File: src/rtl/jtkiwi_shr_pkg.sv
// jtkiwi_shr_pkg: shared encodings for the main/sub shared-RAM arbiter.
package jtkiwi_shr_pkg;
   typedef enum logic [1:0] {IDLE = 2'd0, GNT_M = 2'd1, GNT_S = 2'd2, RECOV = 2'd3} state_t;
   typedef enum logic {MAIN = 1'b0, SUB = 1'b1} owner_t;
   localparam logic [1:0] RD_LAT = 2'd2;
   localparam logic [1:0] WR_LAT = 2'd1;
   function automatic logic [1:0] lat(input logic rnw);
      return rnw ? RD_LAT : WR_LAT;
   endfunction
endpackage

File: src/rtl/jtkiwi_shr_arb_if.sv
// jtkiwi_shr_arb_if: one requester's view of the shared RAM (CPU side drives master).
interface jtkiwi_shr_arb_if #(parameter int AW = 13, parameter int DW = 8);
   logic          cs;
   logic          rnw;
   logic [AW-1:0] addr;
   logic [DW-1:0] din;
   logic [DW-1:0] dout;
   logic          busy;
   logic          gnt;
   modport master (output cs, rnw, addr, din, input dout, busy, gnt);
   modport slave  (input cs, rnw, addr, din, output dout, busy, gnt);
endinterface

File: src/rtl/jtkiwi_shr_port.sv
// jtkiwi_shr_port: per-requester ready counter, read-data capture and wait generation.
module jtkiwi_shr_port
   import jtkiwi_shr_pkg::*;
#(
   parameter int AW = 13,
   parameter int DW = 8
)(
   input  logic          clk,
   input  logic          rst_n,
   input  logic          i_gnt,
   input  logic          i_cs,
   input  logic          i_rnw,
   input  logic [AW-1:0] i_addr,
   input  logic [DW-1:0] i_q,
   output logic [DW-1:0] o_dout,
   output logic          o_wait
);
   logic [AW-1:0] r_addr;
   logic          r_rnw;
   logic          r_gnt;
   logic [1:0]    r_cnt;
   logic          w_chg;
   logic          w_rdy;
   assign w_chg  = i_addr != r_addr || i_rnw != r_rnw;
   assign w_rdy  = i_gnt && r_cnt >= lat(i_rnw);
   // wait also drops while reset is held so the CPU is never left stalled
   assign o_wait = rst_n & i_cs & ~w_rdy;
   always_ff @(posedge clk or negedge rst_n)
      if (!rst_n) begin
         r_addr <= '0;
         r_rnw  <= 1'b1;
         r_gnt  <= 1'b0;
         r_cnt  <= '0;
         o_dout <= '0;
      end else begin
         r_addr <= i_addr;
         r_rnw  <= i_rnw;
         r_gnt  <= i_gnt;
         r_cnt  <= (!i_gnt || w_chg) ? 2'd0 : r_cnt + {1'b0, r_cnt != 2'd3};
         if (r_gnt && i_addr == r_addr) o_dout <= i_q;
      end
endmodule

File: src/rtl/jtkiwi_shr_arb.sv
// jtkiwi_shr_arb: FCFS/round-robin arbiter sharing one single-port RAM between main and sub CPUs.
// Define JTKIWI_SHR_STATS_EN to add wait-cycle counters selectable on o_st_dout via i_stat_sel.
module jtkiwi_shr_arb
   import jtkiwi_shr_pkg::*;
#(
   parameter int AW       = 13,
   parameter int DW       = 8,
   parameter int RECOVERY = 1,
   parameter int MAXHOLD  = 64
)(
   input  logic            clk,
   input  logic            rst_n,
   jtkiwi_shr_arb_if.slave m_bus,
   jtkiwi_shr_arb_if.slave s_bus,
   output logic [AW-1:0]   o_ram_addr,
   output logic [DW-1:0]   o_ram_din,
   output logic            o_ram_we,
   input  logic [DW-1:0]   i_ram_q,
`ifdef JTKIWI_SHR_STATS_EN
   input  logic [1:0]      i_stat_sel,
`endif
   output logic [7:0]      o_st_dout
);
   localparam int HW = $clog2(MAXHOLD + 1);
   localparam int RW = RECOVERY > 1 ? $clog2(RECOVERY) : 1;
   state_t          r_state;
   owner_t          r_last;
   logic            r_m_gnt;
   logic            r_s_gnt;
   logic            r_hog;
   logic [HW-1:0]   r_hold;
   logic [RW-1:0]   r_rec;
   logic [7:0]      r_st;
   logic            w_pick_m;
   logic            w_pick_s;
   logic            w_m_wait;
   logic            w_s_wait;
   logic            w_hold_inc;
   logic [DW-1:0]   w_m_dout;
   logic [DW-1:0]   w_s_dout;
   logic [7:0]      w_status;
   assign w_pick_m   = m_bus.cs & (~s_bus.cs | r_last == SUB);
   assign w_pick_s   = s_bus.cs & ~w_pick_m;
   assign o_ram_addr = r_s_gnt ? s_bus.addr : m_bus.addr;
   assign o_ram_din  = r_s_gnt ? s_bus.din : m_bus.din;
   assign o_ram_we   = (r_m_gnt & m_bus.cs & ~m_bus.rnw) | (r_s_gnt & s_bus.cs & ~s_bus.rnw);
   assign m_bus.gnt  = r_m_gnt;
   assign s_bus.gnt  = r_s_gnt;
   assign m_bus.busy = w_m_wait;
   assign s_bus.busy = w_s_wait;
   assign m_bus.dout = w_m_dout;
   assign s_bus.dout = w_s_dout;
   assign w_hold_inc = (r_m_gnt & w_s_wait) | (r_s_gnt & w_m_wait);
   assign w_status   = {r_hog, r_last, w_m_wait, w_s_wait, r_m_gnt, r_s_gnt, r_state};
   assign o_st_dout  = r_st;
   jtkiwi_shr_port #(.AW(AW), .DW(DW)) u_m (
      .clk, .rst_n, .i_gnt(r_m_gnt), .i_cs(m_bus.cs), .i_rnw(m_bus.rnw),
      .i_addr(m_bus.addr), .i_q(i_ram_q), .o_dout(w_m_dout), .o_wait(w_m_wait)
   );
   jtkiwi_shr_port #(.AW(AW), .DW(DW)) u_s (
      .clk, .rst_n, .i_gnt(r_s_gnt), .i_cs(s_bus.cs), .i_rnw(s_bus.rnw),
      .i_addr(s_bus.addr), .i_q(i_ram_q), .o_dout(w_s_dout), .o_wait(w_s_wait)
   );
   // with no recovery gap the release cycle doubles as the arbitration cycle
   always_ff @(posedge clk or negedge rst_n)
      if (!rst_n) begin
         r_state <= IDLE;
         r_last  <= SUB;
         r_m_gnt <= 1'b0;
         r_s_gnt <= 1'b0;
         r_rec   <= '0;
      end else begin
         case (r_state)
            IDLE: begin
               r_state <= w_pick_m ? GNT_M : w_pick_s ? GNT_S : IDLE;
               r_m_gnt <= w_pick_m;
               r_s_gnt <= w_pick_s;
            end
            GNT_M: begin
               r_last <= MAIN;
               if (!m_bus.cs) begin
                  r_state <= RECOVERY > 0 ? RECOV : s_bus.cs ? GNT_S : IDLE;
                  r_m_gnt <= 1'b0;
                  r_s_gnt <= RECOVERY == 0 && s_bus.cs;
                  r_rec   <= '0;
               end
            end
            GNT_S: begin
               r_last <= SUB;
               if (!s_bus.cs) begin
                  r_state <= RECOVERY > 0 ? RECOV : m_bus.cs ? GNT_M : IDLE;
                  r_s_gnt <= 1'b0;
                  r_m_gnt <= RECOVERY == 0 && m_bus.cs;
                  r_rec   <= '0;
               end
            end
            default: begin
               if (r_rec == RW'(RECOVERY - 1)) r_state <= IDLE;
               else r_rec <= r_rec + 1'b1;
            end
         endcase
      end
   always_ff @(posedge clk or negedge rst_n)
      if (!rst_n) begin
         r_hold <= '0;
         r_hog  <= 1'b0;
      end else begin
         r_hold <= w_hold_inc ? (r_hold == HW'(MAXHOLD) ? r_hold : r_hold + 1'b1) : '0;
         r_hog  <= r_hog | (w_hold_inc & r_hold == HW'(MAXHOLD - 1));
      end
`ifdef JTKIWI_SHR_STATS_EN
   logic [15:0] r_cnt_m;
   logic [15:0] r_cnt_s;
   always_ff @(posedge clk or negedge rst_n)
      if (!rst_n) begin
         r_cnt_m <= '0;
         r_cnt_s <= '0;
         r_st    <= '0;
      end else begin
         r_cnt_m <= r_cnt_m + {15'd0, w_m_wait & ~&r_cnt_m};
         r_cnt_s <= r_cnt_s + {15'd0, w_s_wait & ~&r_cnt_s};
         r_st    <= i_stat_sel == 2'd1 ? r_cnt_m[15:8] : i_stat_sel == 2'd2 ? r_cnt_s[15:8] : w_status;
      end
`else
   always_ff @(posedge clk or negedge rst_n)
      if (!rst_n) r_st <= '0;
      else r_st <= w_status;
`endif
endmodule

File: src/flat_wrapper.sv
// flat-port wrapper written by rule: the top's interface ports become plain ports
module jtkiwi_shr_arb_flat import jtkiwi_shr_pkg::*;
#(
   parameter int AW       = 13,
   parameter int DW       = 8,
   parameter int RECOVERY = 1,
   parameter int MAXHOLD  = 64
)
  (clk, rst_n, o_ram_addr, o_ram_din, o_ram_we, i_ram_q, o_st_dout, m_bus_cs, m_bus_rnw, m_bus_addr, m_bus_din, m_bus_dout, m_bus_busy, m_bus_gnt, s_bus_cs, s_bus_rnw, s_bus_addr, s_bus_din, s_bus_dout, s_bus_busy, s_bus_gnt);
  jtkiwi_shr_arb_if #(.AW(AW), .DW(DW)) m_bus_i ();
  jtkiwi_shr_arb_if #(.AW(AW), .DW(DW)) s_bus_i ();
  input  logic clk;
  input  logic rst_n;
  output logic [AW-1:0] o_ram_addr;
  output logic [DW-1:0] o_ram_din;
  output logic o_ram_we;
  input  logic [DW-1:0] i_ram_q;
  output logic [7:0] o_st_dout;
  input wire logic [$bits(m_bus_i.cs)-1:0] m_bus_cs;
  input wire logic [$bits(m_bus_i.rnw)-1:0] m_bus_rnw;
  input wire logic [$bits(m_bus_i.addr)-1:0] m_bus_addr;
  input wire logic [$bits(m_bus_i.din)-1:0] m_bus_din;
  output wire logic [$bits(m_bus_i.dout)-1:0] m_bus_dout;
  output wire logic [$bits(m_bus_i.busy)-1:0] m_bus_busy;
  output wire logic [$bits(m_bus_i.gnt)-1:0] m_bus_gnt;
  input wire logic [$bits(s_bus_i.cs)-1:0] s_bus_cs;
  input wire logic [$bits(s_bus_i.rnw)-1:0] s_bus_rnw;
  input wire logic [$bits(s_bus_i.addr)-1:0] s_bus_addr;
  input wire logic [$bits(s_bus_i.din)-1:0] s_bus_din;
  output wire logic [$bits(s_bus_i.dout)-1:0] s_bus_dout;
  output wire logic [$bits(s_bus_i.busy)-1:0] s_bus_busy;
  output wire logic [$bits(s_bus_i.gnt)-1:0] s_bus_gnt;
  assign m_bus_i.cs = m_bus_cs;
  assign m_bus_i.rnw = m_bus_rnw;
  assign m_bus_i.addr = m_bus_addr;
  assign m_bus_i.din = m_bus_din;
  assign m_bus_dout = m_bus_i.dout;
  assign m_bus_busy = m_bus_i.busy;
  assign m_bus_gnt = m_bus_i.gnt;
  assign s_bus_i.cs = s_bus_cs;
  assign s_bus_i.rnw = s_bus_rnw;
  assign s_bus_i.addr = s_bus_addr;
  assign s_bus_i.din = s_bus_din;
  assign s_bus_dout = s_bus_i.dout;
  assign s_bus_busy = s_bus_i.busy;
  assign s_bus_gnt = s_bus_i.gnt;
  jtkiwi_shr_arb #(.AW(AW), .DW(DW), .RECOVERY(RECOVERY), .MAXHOLD(MAXHOLD)) u_core (.clk(clk), .rst_n(rst_n), .m_bus(m_bus_i), .s_bus(s_bus_i), .o_ram_addr(o_ram_addr), .o_ram_din(o_ram_din), .o_ram_we(o_ram_we), .i_ram_q(i_ram_q), .o_st_dout(o_st_dout));
endmodule
File: config.mk
export PLATFORM = ihp-sg13g2
export DESIGN_NAME = jtkiwi_shr_arb_flat
export DESIGN_NICKNAME = d
export VERILOG_FILES = /design/src/rtl/jtkiwi_shr_pkg.sv /design/src/rtl/jtkiwi_shr_arb_if.sv /design/src/rtl/jtkiwi_shr_port.sv /design/src/rtl/jtkiwi_shr_arb.sv /design/src/flat_wrapper.sv
export SDC_FILE = /design/constraint.sdc
export NUM_CORES = 1
export LEC_CHECK = 0
export BUFFER_PORTS_ARGS = -buffer_cell sg13g2_buf_2
export CELL_PAD_IN_SITES_DETAIL_PLACEMENT = 0
export CELL_PAD_IN_SITES_GLOBAL_PLACEMENT = 1
export CORE_MARGIN = 20
export CORE_UTILIZATION = 46
export CTS_BUF_LIST = sg13g2_buf_4 sg13g2_buf_8
export DETAILED_ROUTE_END_ITERATION = 16
export GPL_ROUTABILITY_DRIVEN = 0
export PLACE_DENSITY = 0.93
export SYNTH_ARGS = -nofsm -noshare
export SYNTH_HDL_FRONTEND = slang
export SYNTH_HIERARCHICAL = 1
export SYNTH_SLANG_ARGS = --single-unit
export TNS_END_PERCENT = 5
File: constraint.sdc
create_clock -name clk -period 2.8 [get_ports clk]
set_input_delay 0.56 -clock clk [delete_from_list [all_inputs] [get_ports clk]]
set_output_delay 0.56 -clock clk [all_outputs]
set_load 0.005 [all_outputs]
File: ihp-sg13g2_excerpts/config.mk
# Excerpt of ihp-sg13g2/config.mk
# The design's config.mk overrides what is set with ?=.
export DONT_USE_CELLS += \
sg13g2_lgcp_1 \
sg13g2_sighold \
sg13g2_slgcp_1 \
sg13g2_dfrbp_2
export IO_PLACER_V ?= Metal2
export IO_PLACER_H ?= Metal3
export MIN_ROUTING_LAYER    ?= Metal2
export MAX_ROUTING_LAYER    ?= Metal5
File: ihp-sg13g2_excerpts/tech.lef
# Excerpt of ihp-sg13g2/lef/sg13g2_tech.lef
LAYER Metal2
  TYPE ROUTING ;
  DIRECTION VERTICAL ;
  PITCH 0.48 ;
  WIDTH 0.20 ;
END Metal2
LAYER Metal3
  TYPE ROUTING ;
  DIRECTION HORIZONTAL ;
  PITCH 0.42 ;
  WIDTH 0.20 ;
END Metal3
LAYER Metal4
  TYPE ROUTING ;
  DIRECTION VERTICAL ;
  PITCH 0.48 ;
  WIDTH 0.20 ;
END Metal4
LAYER Metal5
  TYPE ROUTING ;
  DIRECTION HORIZONTAL ;
  PITCH 0.42 ;
  WIDTH 0.20 ;
END Metal5
# Excerpt of ihp-sg13g2/lef/sg13g2_stdcell.lef
SITE CoreSite
  CLASS CORE ;
  SIZE 0.48 BY 3.78 ;
END CoreSite
File: ihp-sg13g2_excerpts/setRC.tcl
# Excerpt of ihp-sg13g2/setRC.tcl
# Resistance in kohm and capacitance in pF, per um of wire. Final timing uses extracted values instead.
set_layer_rc -layer Metal2 -resistance 2.53519E-03 -capacitance 1.69121E-04
set_layer_rc -layer Metal3 -resistance 1.54329E-03 -capacitance 1.82832E-04
set_layer_rc -layer Metal4 -resistance 6.31424E-04 -capacitance 1.66454E-04
set_layer_rc -layer Metal5 -resistance 6.84051E-04 -capacitance 8.57431E-05
set_wire_rc -signal -resistance 2.07259E-03 -capacitance 1.73072E-04
set_wire_rc -clock -resistance 2.48603E-03 -capacitance 1.44812E-04
File: ihp-sg13g2_excerpts/cells.lib
/* An excerpt, not the whole library; the values are those that the flow read. It holds, for a
   selection of cell families, the type with the most instances after synthesis of the first run.
   Some cells of the worst setup path after layout of the first run are included. Delay tables are
   given for some arcs of that path, cut to the rows and columns near its slews and loads. Other
   cells, attributes and tables are omitted. */
/* ihp-sg13g2/lib/sg13g2_stdcell_typ_1p20V_25C.lib */
library (sg13g2_stdcell_typ_1p20V_25C) {
  delay_model : table_lookup;
  capacitive_load_unit (1,pf);
  leakage_power_unit : "1pW";
  time_unit : "1ns";
  voltage_unit : "1V";
  nom_temperature : 25;
  nom_voltage : 1.2;
  operating_conditions (sg13g2_stdcell_typ_1p20V_25C) {
    process : 1;
    temperature : 25;
    voltage : 1.2;
  }
  lu_table_template (TIMING_DELAY_7x7ds1) {
    variable_1 : input_net_transition;
    variable_2 : total_output_net_capacitance;
  }
  cell (sg13g2_a21oi_1) {
    area : 9.072;
    cell_leakage_power : 114.477;
    pin (Y) {
      direction : "output";
      function : "!((A1*A2)+B1)";
      max_capacitance : 0.3;
    }
    pin (A1) {
      direction : "input";
      capacitance : 0.00301392;
    }
    pin (A2) {
      direction : "input";
      capacitance : 0.00304949;
    }
    pin (B1) {
      direction : "input";
      capacitance : 0.00287829;
    }
  }
  cell (sg13g2_buf_1) {
    area : 7.2576;
    pin (X) {
      direction : "output";
      function : "A";
      max_capacitance : 0.3;
      timing () {
        related_pin : "A";
        timing_sense : positive_unate;
        timing_type : combinational;
        cell_rise (TIMING_DELAY_7x7ds1) {
          index_1 ("0.0186, 0.0966, 0.174, 0.3294");
          index_2 ("0.039, 0.0648, 0.108");
          values ( \
            "0.158891, 0.230819, 0.350969", \
            "0.192875, 0.26469, 0.385024", \
            "0.214343, 0.286279, 0.406452", \
            "0.246186, 0.317797, 0.437829" \
          );
        }
      }
    }
    pin (A) {
      direction : "input";
      capacitance : 0.00226339;
    }
  }
  cell (sg13g2_buf_2) {
    area : 9.072;
    pin (X) {
      direction : "output";
      function : "A";
      max_capacitance : 0.6;
      timing () {
        related_pin : "A";
        timing_sense : positive_unate;
        timing_type : combinational;
        cell_rise (TIMING_DELAY_7x7ds1) {
          index_1 ("0.0186, 0.0966, 0.174, 0.3294");
          index_2 ("0.001, 0.0468, 0.078");
          values ( \
            "0.0560683, 0.126202, 0.169967", \
            "0.0935084, 0.164723, 0.20844", \
            "0.117733, 0.190429, 0.234213", \
            "0.152792, 0.229717, 0.272788" \
          );
        }
      }
    }
    pin (A) {
      direction : "input";
      capacitance : 0.00261926;
    }
  }
  cell (sg13g2_dfrbpq_1) {
    area : 48.9888;
    cell_leakage_power : 510.516;
    pin (Q) {
      direction : "output";
      function : "IQ";
      max_capacitance : 0.3;
      timing () {
        related_pin : "CLK";
        timing_sense : non_unate;
        timing_type : rising_edge;
        cell_rise (TIMING_DELAY_7x7ds1) {
          index_1 ("0.0186, 0.0966, 0.174");
          index_2 ("0.001, 0.0234, 0.039");
          values ( \
            "0.156312, 0.221556, 0.264872", \
            "0.193883, 0.259702, 0.303134", \
            "0.219552, 0.28525, 0.328671" \
          );
        }
      }
    }
    pin (CLK) {
      direction : "input";
      capacitance : 0.00276968;
    }
    pin (D) {
      direction : "input";
      capacitance : 0.00141962;
    }
    pin (RESET_B) {
      direction : "input";
      capacitance : 0.00508666;
    }
    ff (IQ,IQN) {
      clear : "RESET_B'";
      clocked_on : "CLK";
      next_state : "D";
    }
  }
  cell (sg13g2_inv_1) {
    area : 5.4432;
    cell_leakage_power : 63.0032;
    pin (Y) {
      direction : "output";
      function : "!(A)";
      max_capacitance : 0.3;
    }
    pin (A) {
      direction : "input";
      capacitance : 0.00286745;
    }
  }
  cell (sg13g2_mux2_1) {
    area : 18.144;
    cell_leakage_power : 246.339;
    pin (X) {
      direction : "output";
      function : "(!S*A0)+(S*A1)";
      max_capacitance : 0.3;
    }
    pin (A0) {
      direction : "input";
      capacitance : 0.00278055;
    }
    pin (A1) {
      direction : "input";
      capacitance : 0.00288461;
    }
    pin (S) {
      direction : "input";
      capacitance : 0.00505031;
    }
  }
  cell (sg13g2_nand2_1) {
    area : 7.2576;
    pin (Y) {
      direction : "output";
      function : "!(A*B)";
      max_capacitance : 0.3;
      timing () {
        related_pin : "A";
        timing_sense : negative_unate;
        timing_type : combinational;
        cell_fall (TIMING_DELAY_7x7ds1) {
          index_1 ("0.174, 0.3294");
          index_2 ("0.001, 0.0234");
          values ( \
            "0.0657727, 0.201198", \
            "0.083334, 0.257155" \
          );
        }
      }
    }
    pin (A) {
      direction : "input";
      capacitance : 0.00288593;
    }
    pin (B) {
      direction : "input";
      capacitance : 0.00297812;
    }
  }
  cell (sg13g2_o21ai_1) {
    area : 9.072;
    pin (Y) {
      direction : "output";
      function : "!((A1+A2)*B1)";
      max_capacitance : 0.3;
      timing () {
        related_pin : "A2";
        timing_sense : negative_unate;
        timing_type : combinational;
        cell_rise (TIMING_DELAY_7x7ds1) {
          index_1 ("0.0186, 0.0966");
          index_2 ("0.001, 0.0234, 0.039");
          values ( \
            "0.0584838, 0.216364, 0.323736", \
            "0.0878974, 0.251992, 0.359716" \
          );
        }
      }
    }
    pin (A1) {
      direction : "input";
      capacitance : 0.00337155;
    }
    pin (A2) {
      direction : "input";
      capacitance : 0.0033406;
    }
    pin (B1) {
      direction : "input";
      capacitance : 0.00320963;
    }
  }
  cell (sg13g2_xnor2_1) {
    area : 14.5152;
    cell_leakage_power : 194.767;
    pin (Y) {
      direction : "output";
      function : "!(A^B)";
      max_capacitance : 0.3;
    }
    pin (A) {
      direction : "input";
      capacitance : 0.00562179;
    }
    pin (B) {
      direction : "input";
      capacitance : 0.00508831;
    }
  }
}
The excerpt's cells in the synthesized netlist of the first run.
Instances and area: dfrbpq_1 (count 71, total area 3478.2 µm²); mux2_1 (count 37, total area 671.3 µm²); xnor2_1 (count 16, total area 232.2 µm²); inv_1 (count 14, total area 76.2 µm²); a21oi_1 (count 12, total area 108.9 µm²); o21ai_1 (count 10, total area 90.7 µm²); nand2_1 (count 8, total area 58.1 µm²); buf_2 (count 2, total area 18.1 µm²); other types (16) (count 66, total area 749.2 µm²); total (count 236, total area 5483.0 µm²).

Slew, load and delay along the final worst setup path of the first run. Loads are pin plus wire capacitance. Wire resistance can move a delay away from a plain table lookup.

Path kind: reg2out. Launch clock arrival: 0.3343 ns.

Arc by arc: dfrbpq_1 (timing arc CLK -> Q, transitions rise -> rise, input wire delay 0.0000 ns, slew at the input 0.0324 ns, output load 0.0094 pF, cell delay 0.1874 ns, arrival at the output 0.5218 ns); buf_1 (timing arc A -> X, transitions rise -> rise, input wire delay 0.0000 ns, slew at the input 0.0478 ns, output load 0.0549 pF, cell delay 0.2154 ns, arrival at the output 0.7372 ns); buf_1 (timing arc A -> X, transitions rise -> rise, input wire delay 0.0006 ns, slew at the input 0.2281 ns, output load 0.0484 pF, cell delay 0.2509 ns, arrival at the output 0.9887 ns); nand2_1 (timing arc A -> Y, transitions rise -> fall, input wire delay 0.0003 ns, slew at the input 0.2022 ns, output load 0.0047 pF, cell delay 0.0927 ns, arrival at the output 1.0818 ns); o21ai_1 (timing arc A2 -> Y, transitions fall -> rise, input wire delay 0.0000 ns, slew at the input 0.0681 ns, output load 0.0065 pF, cell delay 0.1166 ns, arrival at the output 1.1985 ns); buf_2 (timing arc A -> X, transitions rise -> rise, input wire delay 0.0001 ns, slew at the input 0.1021 ns, output load 0.0089 pF, cell delay 0.1076 ns, arrival at the output 1.3061 ns).

Data arrival time: 1.3062 ns. Required time: 2.2400 ns. Slack: 0.9338 ns.

==> reports/summary.txt, run 1 <==
status: finished with violations
violated checks: fanout limit
Min Hold Slack: 0.209 ns
Worst slew margin: 0.811
nets@finish: 429
flops & latches, synth: 71
skew final: 0.00505 ns
clock sink count: 71
Num CTS Buffers: 17
Buf/Inv on CP: 3
Synthesis Warnings: 6
pwr/cell area: 381 nW/um^2
Worst Setup SP: u_core/s_bus.gnt$_DFFE_PN0P_
per-cell routed wire length: 28.2 um
CP Cell Sequence: buf_1, buf_1, nand2_1, o21ai_1, buf_2
top-area cell type share of the netlist area: 0.634
Worst Hold End: u_core/o_st_dout[7]$_DFF_PN0_
synthesized instance count: 236
via/cell ratio: 5.82
GR Util All Layers: 0.0681
first-pass GRT wire length: 16200 um
Metal2 WL: 5780 um
max_cap viols: 0
WP data required: 2.24 ns
CP delay by family, top: buffers and inverters
routed length on Metal3: 4820 um
Tmin final: 1.87 ns
antenna cell count: 0
Pins Over Slew Limit: 0
hold path startpoint: u_core/r_hog$_DFF_PN0_
Std-Cell Rows: 28
R2R depth: 5
Worst-Margin Slew: 0.475 ns
drt initial violations: 84
final setup fails: 0
H-Tree Depth: 4
crit-path most repeated cell: buf_1
setup slack, reg-to-reg: 1.40 ns
Mapped Nets: 292
max-fanout violation count: 1
post-synthesis sequential area ratio: 0.634
setup total negative slack: 0 ns
Arrival @ worst endpoint: 1.31 ns
Bufs on Longest Clock Path: 2
CP max FO: 8
crit start category: flip-flop
RR Startpoint: u_core/u_s/r_addr[6]$_DFF_PN0_
Fillers: 593
Synth area leader: dfrbpq_1
Top Ports: 106
Tap Cells: 0
DIE AREA: 22300 sq um
Die X: 149 um
post-CTS setup buffer count: 0
GR Overflow Total: 0
register area: 3480 sq um
Synth area leaders: dfrbpq_1 (63%), mux2_1 (12%), xnor2_1 (4.2%)
Worst-path clk slew: 0.03 ns
Max Clock Freq: 0.536 GHz
number of global-route vias before repair: 2423
Core Region: 11500 sq um
drt first pass iters: 4
slowest stage cell on the critical path: buf_1
die height: 149 um
I/O Buffers: 105
cell area after synthesis: 5480 sq um
Final period util: 0.666
DR vias: 2212
Post-CTS Hold Fix Bufs: 0
share of cells above drive strength 1: 0.332
largest net degree at the start of global routing: 17
CTS tree: built
final antenna-violating net count: 0
VDD IR max: 3700 uV
DRC viols: 0
Detail Placement HPWL: 8440 um
worst skew pair latency: 0.34 ns
Fin. Hold Viols: 0
Worst Setup End Kind: primary output
Multi-input gate area: 1860 sq um
kind of critical path: reg -> out
Leak: 332 nW
reg-to-reg endpoint: u_core/u_s/o_dout[4]$_DFFE_PN0P_
largest stage delay on the critical path: 0.25 ns
synthesis-to-finish area growth: 26.5%
Root Driver: buf_4
Resized cells post-CTS: 0
Avg Cell Area, Syn: 23.2 sq um
initial antenna violation count: 0
Hold Path Class: reg -> reg
Routed Wire Length: 10700 um
RSZ-0062 raised after global routing: no
effective utilization at floorplan: 0.475
worst hold stages: 0
Cell variety after synth: 24
WL Metal4: 134 um
==> report_power, final <==
group,internal (mW),switching [mW]
logic,0.214,0.185
clock network,0.440,0.271
registers,1.50,0.0372
==> layer usage <==
layer / global-route usage / part of all wire
Metal2: 0.171 / 0.54
Metal3: 0.108 / 0.45
Metal4: 0.000632 / 0.012
Metal5: 0 / 0
==> synthesized netlist by cell type <==
master and instances:
nand3_1 5, xor2_1 8, nor4_1 2, or2_1 3
nor4_2 4, inv_1 14, a221oi_1 1, buf_8 1
buf_2 2, mux2_1 37, and4_1 1, a22oi_1 3
a21oi_1 12, nor2b_1 4, nor3_1 1, nand4_1 8
nand2_1 8, xnor2_1 16, nand3b_1 3, nor2_1 8
buf_4 2, o21ai_1 10, dfrbpq_1 71, nand2b_1 12
==> placed cells by master, fill, tap and decap left out, drive strengths merged <==
cell      n
a21oi    12
and4      1
buf     140
mux2     37
nand3b    3
nand4     8
xor2      8
nand3     5
nand2b   12
xnor2    16
a221oi    1
o21ai    10
nor2      8
or2       3
nor3      1
nor4      6
a22oi     3
nand2     8
nor2b     4
inv      23
dfrbpq   71
==> stage by stage <==
step,setup slack (ns),cell area [sq um],power (mW),instances,util
floorplan,1.45,5480,1.76,236,-
global placement,0.952,6500,1.94,354,0.563
detailed placement,0.917,6500,1.95,354,0.563
CTS,0.927,6940,2.67,380,0.601
global route,0.835,6940,2.74,380,0.601
finish,0.934,6940,2.64,380,0.601
==> cell families (layout without fill, tap and decap cells) <==
logic type             Yosys count  in the layout  synth area share
XOR/XNOR                        24             24            0.0635
AO/OA/AOI/OAI                   26             26            0.0450
multiplexers                    37             37             0.122
flip-flops                      71             71             0.634
buffers and inverters           19            163            0.0268
AND/OR/NAND/NOR                 59             59             0.108
==> how the worst max path moves through the flow <==
| stage | end | cells past startpoint |
|---|---|---|
| floorplan | u_core/u_m/o_dout[0]$_DFFE_PN0P_ | 6 |
| finish | o_ram_we | 5 |
| global route | o_ram_we | 5 |
| CTS | o_ram_we | 5 |
| global placement | u_core/u_m/o_dout[6]$_DFFE_PN0P_ | 6 |
| detailed placement | u_core/u_m/o_dout[7]$_DFFE_PN0P_ | 6 |
==> area by class of cell <==
cell class | count | area share
timing repair buffer | 123 | 0.156
clock inverter | 9 | 0.00706
multi-input combinational | 146 | 0.268
inverter | 14 | 0.0110
sequential | 71 | 0.501
clock buffer | 17 | 0.0565
==> state kept, by name, summed over array words and instances (netlist names), 2 cells and up <==
register and flops:
u_core/o_st_dout 8, u_core/r_hold 7, u_core/r_state 2, u_core/u_m/o_dout 8
u_core/u_m/r_addr 13, u_core/u_m/r_cnt 2, u_core/u_s/o_dout 8, u_core/u_s/r_addr 13
u_core/u_s/r_cnt 2
(Power assumes the default switching activity.)
==> run 2, diff against run 1 <==
--- a/config.mk
+++ b/config.mk
@@ -9,11 +9,11 @@
 export CELL_PAD_IN_SITES_DETAIL_PLACEMENT = 0
 export CELL_PAD_IN_SITES_GLOBAL_PLACEMENT = 1
 export CORE_MARGIN = 20
-export CORE_UTILIZATION = 46
+export CORE_UTILIZATION = 43
 export CTS_BUF_LIST = sg13g2_buf_4 sg13g2_buf_8
 export DETAILED_ROUTE_END_ITERATION = 16
 export GPL_ROUTABILITY_DRIVEN = 0
-export PLACE_DENSITY = 0.93
+export PLACE_DENSITY = 0.87
 export SYNTH_ARGS = -nofsm -noshare
 export SYNTH_HDL_FRONTEND = slang
 export SYNTH_HIERARCHICAL = 1
==> constraint.sdc (replaced) <==
create_clock -name clk -period 1.78 [get_ports clk]
set_input_delay 0.356 -clock clk [delete_from_list [all_inputs] [get_ports clk]]
set_output_delay 0.356 -clock clk [all_outputs]
set_load 0.005 [all_outputs]
==> run 2 against run 1 <==
The flow still finishes with violations (fanout limit). Register-to-register slack worse by 0.83 ns. Via count down 5.6%. Clock power up 56%. Cell count unchanged. Flip-flop and latch count unchanged. Non-clock buffer count unchanged.
==> reports/summary.txt, run 2 (synthesis gave the netlist of run 1 again) <==
nets@finish: 429 (unchanged)
DRC viols: 0 (unchanged)
Core Region: 12300 sq um (+6.8%)
number of global-route vias before repair: 2270 (-6.3%)
max-fanout violation count: 1 (unchanged)
I/O Buffers: 105 (unchanged)
setup total negative slack: 0 ns (unchanged)
final setup fails: 0 (unchanged)
Max Clock Freq: 0.660 GHz
RSZ-0062 raised after global routing: no
reg-to-reg endpoint: u_core/u_m/o_dout[6]$_DFFE_PN0P_
crit start category: flip-flop
Fin. Hold Viols: 0 (unchanged)
DIE AREA: 23400 sq um (+5.1%)
Power, Total: 4.15 mW (+57%)
pwr/cell area: 598 nW/um^2 (+57%)
WP data required: 1.42 ns (-0.82 ns)
CTS tree: built
CP delay by family, top: buffers and inverters
Num CTS Buffers: 17 (unchanged)
GR Overflow Total: 0 (unchanged)
Detail Placement HPWL: 8370 um (-0.85%)
Routed Wire Length: 10300 um (-3.8%)
worst skew pair latency: 0.33 ns (about the same)
R2R depth: 6 (+1)
Resized cells post-CTS: 0 (unchanged)
antenna cell count: 0 (unchanged)
Tmin final: 1.52 ns
biggest regs: u_core/u_m/r_addr (13), u_core/u_s/r_addr (13)
drt first pass iters: 5 (+1)
slowest stage cell on the critical path: dfrbpq_1
max_cap viols: 0 (unchanged)
largest net degree at the start of global routing: 17 (unchanged)
synthesis-to-finish area growth: 26.6% (about the same)
GR Util All Layers: 0.0622 (-0.00597)
CP Cell Sequence: buf_2, buf_2, mux2_1, buf_2
final antenna-violating net count: 0 (unchanged)
effective utilization at floorplan: 0.445 (-0.0301)
setup slack, reg-to-reg: 0.57 ns (-0.83 ns)
Fillers: 658 (+11%)
Bufs on Longest Clock Path: 2 (unchanged)
Worst Setup SP: u_core/s_bus.gnt$_DFFE_PN0P_
Arrival @ worst endpoint: 1.16 ns (-0.15 ns)
skew final: 0.00405 ns (-0.00100 ns)
crit-path most repeated cell: buf_2
kind of critical path: reg -> out
per-cell routed wire length: 27.2 um (-3.8%)
largest stage delay on the critical path: 0.25 ns (about the same)
most frequent cells in the layout: buf_2 (107), dfrbpq_1 (71), mux2_1 (37), inv_1 (23)
CP endpoint: o_ram_addr[9]
die height: 153 um (+2.5%)
CP max FO: 8 (unchanged)
Buf/Inv on CP: 3 (unchanged)
VDD IR max: 9580 uV (+160%)
share of cells above drive strength 1: 0.337 (+0.00526)
Worst Setup End Kind: primary output
clock sink count: 71 (unchanged)
Root Driver: buf_4
first-pass GRT wire length: 15800 um (-2.4%)
H-Tree Depth: 4 (unchanged)
Std-Cell Rows: 29 (+3.6%)
Post-CTS Hold Fix Bufs: 0 (unchanged)
Worst slew margin: 0.886 (+0.0759)
DR vias: 2088 (-5.6%)
Die X: 153 um (+2.5%)
Tap Cells: 0 (unchanged)
critical path depth in cells: 4 (-1)
via/cell ratio: 5.49 (-5.6%)
post-CTS setup buffer count: 0 (unchanged)
initial antenna violation count: 0 (unchanged)
Min Hold Slack: 0.129 ns (-0.0806 ns)
drt initial violations: 57 (-32%)
Top Ports: 106 (unchanged)
RR Startpoint: u_core/u_m/r_addr[11]$_DFF_PN0_
Worst-path clk slew: 0.03 ns (about the same)
Leak: 380 nW (+14%)
Pins Over Slew Limit: 0 (unchanged)
Final period util: 0.852
most common cell after layout, fill and taps aside: buf_2
Hold Path Class: in -> reg
Worst-Margin Slew: 0.285 ns (-0.190 ns)
status: finished with violations
violated checks: fanout limit
run 2: final cells by class:
| cell class | instances | area (sq um) | area share |
|---|---|---|---|
| Sequential cell | 71 | 3480 | 0.501 |
| Multi-Input combinational cell | 146 | 1860 | 0.268 |
| Timing Repair Buffer | 123 | 1090 | 0.157 |
| Clock buffer | 17 | 392 | 0.0565 |
| Inverter | 14 | 76.2 | 0.0110 |
| Clock inverter | 9 | 49.0 | 0.00706 |
run 2: per-stage QoR:
step | cells | setup WS (ns) | utilization | cell area (sq um)
2_1_floorplan | 236 | 0.638 | - | 5480
6_report | 380 | 0.264 | 0.564 | 6940
4_1_cts | 380 | 0.242 | 0.564 | 6940
3_5_place_dp | 354 | 0.274 | 0.528 | 6500
5_1_grt | 380 | 0.177 | 0.564 | 6940
3_3_place_gp | 354 | 0.302 | 0.528 | 6500
run 2: where the power goes:
group / internal (mW) / switching (mW)
combinational: 0.341 / 0.286
clock: 0.691 / 0.419
sequential: 2.35 / 0.0606
total: 3.39 / 0.766
run 2: metal layers:
| layer | vias to the layer above | GRT usage | wire, um |
|---|---|---|---|
| Metal4 | 0 | 0 | 21 |
| Metal3 | 8 | 0.0988 | 4650 |
| Metal5 | - | 0 | 0 |
| Metal2 | 923 | 0.157 | 5650 |
| Metal1 | 1157 | - | - |
run 2: how the worst min path moves through the flow:
stage,endpoint,startpoint,cells past startpoint
finish,u_core/u_s/r_addr[11]$_DFF_PN0_,s_bus_addr[11],1
global route,u_core/u_s/r_addr[1]$_DFF_PN0_,s_bus_addr[1],1
CTS,u_core/u_s/r_addr[11]$_DFF_PN0_,s_bus_addr[11],1
detailed placement,u_core/o_st_dout[7]$_DFF_PN0_,u_core/r_hog$_DFF_PN0_,0
global placement,u_core/o_st_dout[7]$_DFF_PN0_,u_core/r_hog$_DFF_PN0_,0
floorplan,u_core/o_st_dout[7]$_DFF_PN0_,u_core/r_hog$_DFF_PN0_,0
==> run 3, diff against run 2 <==
--- a/config.mk
+++ b/config.mk
@@ -6,7 +6,7 @@
 export NUM_CORES = 1
 export LEC_CHECK = 0
 export BUFFER_PORTS_ARGS = -buffer_cell sg13g2_buf_2
-export CELL_PAD_IN_SITES_DETAIL_PLACEMENT = 0
+export CELL_PAD_IN_SITES_DETAIL_PLACEMENT = 1
 export CELL_PAD_IN_SITES_GLOBAL_PLACEMENT = 1
 export CORE_MARGIN = 20
 export CORE_UTILIZATION = 43
==> run 3 against run 2 <==
The run still ends with fanout limit unresolved. Clock power about the same. Sequential share of layout area unchanged. Global-route usage rose by 0.63 points. Critical path depth did not move. Worst hold slack better by 0.0021 ns. Total power is 0.30% higher. Critical path type unchanged. Critical endpoint unchanged. Highest routed layer unchanged.
==> reports/summary.txt, run 3 (synthesis gave the netlist of run 1 again) <==
Net Sw Frac: 0.187 (+0.00248)
H-Tree Depth: 4 (unchanged)
share of cells above drive strength 1: 0.337 (unchanged)
most common cell after layout, fill and taps aside: buf_2
Detail Placement HPWL: 9230 um (+10%)
Num CTS Buffers: 17 (unchanged)
CTS tree: built
per-cell routed wire length: 29.6 um (+9.0%)
worst skew pair latency: 0.33 ns (about the same)
Bufs on Longest Clock Path: 2 (unchanged)
pre-CTS setup slack: 0.278 ns (+0.00484 ns)
effective utilization at floorplan: 0.445 (unchanged)
Tmin final: 1.52 ns (+0.000624 ns)
Post-CTS Hold Fix Bufs: 0 (unchanged)
setup total negative slack: 0 ns (unchanged)
crit start category: flip-flop
Metal2 WL: 6380 um (+13%)
uppermost layer routed: Metal4
P_sw: 0.779 mW (+1.6%)
Std-Cell Rows: 29 (unchanged)
Worst-path clk slew: 0.03 ns (about the same)
max-fanout violation count: 1 (unchanged)
Max Clock Freq: 0.659 GHz (about the same)
setup slack, reg-to-reg: 0.55 ns (-0.02 ns)
CP max FO: 8 (unchanged)
post-CTS setup buffer count: 0 (unchanged)
GR Util All Layers: 0.0685 (+0.00631)
Fillers: 763 (+16%)
largest net degree at the start of global routing: 17 (unchanged)
Worst Setup End Kind: primary output
drt first pass iters: 4 (-1)
Sequential Power Share: 0.580 (about the same)
Arrival @ worst endpoint: 1.16 ns (about the same)
final core utilization: 0.564 (unchanged)
die height: 153 um (unchanged)
final instance area: 6940 sq um (unchanged)
reg-to-reg endpoint: u_core/u_m/o_dout[6]$_DFFE_PN0P_
status: finished with violations
Worst-Margin Slew: 0.302 ns (+0.0168 ns)
initial antenna violation count: 0 (unchanged)
Pins Over Slew Limit: 0 (unchanged)
drt initial violations: 65 (+14%)
R2R depth: 6 (unchanged)
routed length on Metal3: 4760 um (+2.4%)
WP data required: 1.42 ns (about the same)
Top Ports: 106 (unchanged)
WL Metal4: 113 um (+440%)
Routed Wire Length: 11300 um (+9.0%)
worst hold stages: 1 (unchanged)
antenna cell count: 0 (unchanged)
DR vias: 2155 (+3.2%)
Worst Hold End: u_core/u_s/r_addr[11]$_DFF_PN0_
RR Startpoint: u_core/u_m/r_addr[11]$_DFF_PN0_
Logic pwr share: 0.153 (+0.002)
VDD IR max: 4660 uV (-51%)
hold path startpoint: s_bus_addr[11]
Fin. Hold Viols: 0 (unchanged)
DIE AREA: 23400 sq um (unchanged)
Final period util: 0.852 (about the same)
Resized cells post-CTS: 0 (unchanged)
Placed Cells: 354 (unchanged)
P_int: 3.39 mW (about the same)
final antenna-violating net count: 0 (unchanged)
final setup fails: 0 (unchanged)
max_cap viols: 0 (unchanged)
worst setup margin: 0.263 ns (-0.000624 ns)
pwr/cell area: 600 nW/um^2 (+0.30%)
synthesis-to-finish area growth: 26.6% (unchanged)
Root Driver: buf_4
via/cell ratio: 5.67 (+3.2%)
Leak: 348 nW (-8.4%)
first-pass GRT wire length: 17300 um (+9.6%)
Core Region: 12300 sq um (unchanged)
kind of critical path: reg -> out
skew final: 0.00561 ns (+0.00156 ns)
Post-Place Cell Area: 6500 sq um (unchanged)
number of global-route vias before repair: 2438 (+7.4%)
I/O Buffers: 105 (unchanged)
violated checks: fanout limit
clock sink count: 71 (unchanged)
Clk network pwr share: 0.267 (about the same)
Die X: 153 um (unchanged)
GR Overflow Total: 0 (unchanged)
nets@finish: 429 (unchanged)
RSZ-0062 raised after global routing: no
most frequent cells in the layout: buf_2 (107), dfrbpq_1 (71), mux2_1 (37), inv_1 (23)
biggest regs: u_core/u_m/r_addr (13), u_core/u_s/r_addr (13)
Worst slew margin: 0.880 (-0.00672)
Hold Path Class: in -> reg
Non-Filler Instances: 380 (unchanged)
Tap Cells: 0 (unchanged)
DRC viols: 0 (unchanged)
[run 3: cell counts in the layout (fill, tap and decap cells not counted)]
Identical to the previous run, type by type.
[run 3: critical path, cell delays in order (launching register included)]
cell and delay (ns):
dfrbpq_1 0.25, buf_2 0.17, buf_2 0.15, mux2_1 0.17
buf_2 0.08
[run 3: layer usage]
layer   vias to the layer above  track usage
Metal3                       21        0.104
Metal5                        -            0
Metal2                      975        0.179
Metal4                        0            0
Metal1                     1159            -
[run 3: stage by stage]
step | power, mW | hold WS, ns
3_5_place_dp | 3.08 | 0.203
3_3_place_gp | 3.06 | 0.200
6_report | 4.17 | 0.131
2_1_floorplan | 2.77 | 0.192
5_1_grt | 4.34 | 0.101
4_1_cts | 4.21 | 0.114
[run 3: power by group through the flow]
stage / Combinational, mW / Clock [mW] / Sequential, mW
6_report: 0.636 / 1.11 / 2.42
3_5_place_dp: 0.648 / 0 / 2.43
4_1_cts: 0.651 / 1.14 / 2.42
3_3_place_gp: 0.626 / 0 / 2.43
5_1_grt: 0.706 / 1.21 / 2.43
2_1_floorplan: 0.331 / 0 / 2.44
[run 3: how the worst max path moves through the flow]
stage,from,endpoint,slack [ns],cells past startpoint
floorplan,m_bus_addr[7],u_core/u_m/o_dout[0]$_DFFE_PN0P_,0.64,6
global placement,s_bus_addr[7],u_core/u_s/o_dout[1]$_DFFE_PN0P_,0.30,7
detailed placement,m_bus_addr[7],u_core/u_m/o_dout[0]$_DFFE_PN0P_,0.28,7
CTS,u_core/s_bus.gnt$_DFFE_PN0P_,o_ram_addr[9],0.24,4
global route,u_core/s_bus.gnt$_DFFE_PN0P_,o_ram_addr[9],0.16,4
finish,u_core/s_bus.gnt$_DFFE_PN0P_,o_ram_addr[9],0.26,4
[run 3: final cells by class]
cell class | count | area, sq um | share of cell area
Inverter | 14 | 76.2 | 0.0110
Clock inverter | 9 | 49.0 | 0.00706
Sequential cell | 71 | 3480 | 0.501
Timing Repair Buffer | 123 | 1090 | 0.157
Multi-Input combinational cell | 146 | 1860 | 0.268
Clock buffer | 17 | 392 | 0.0565
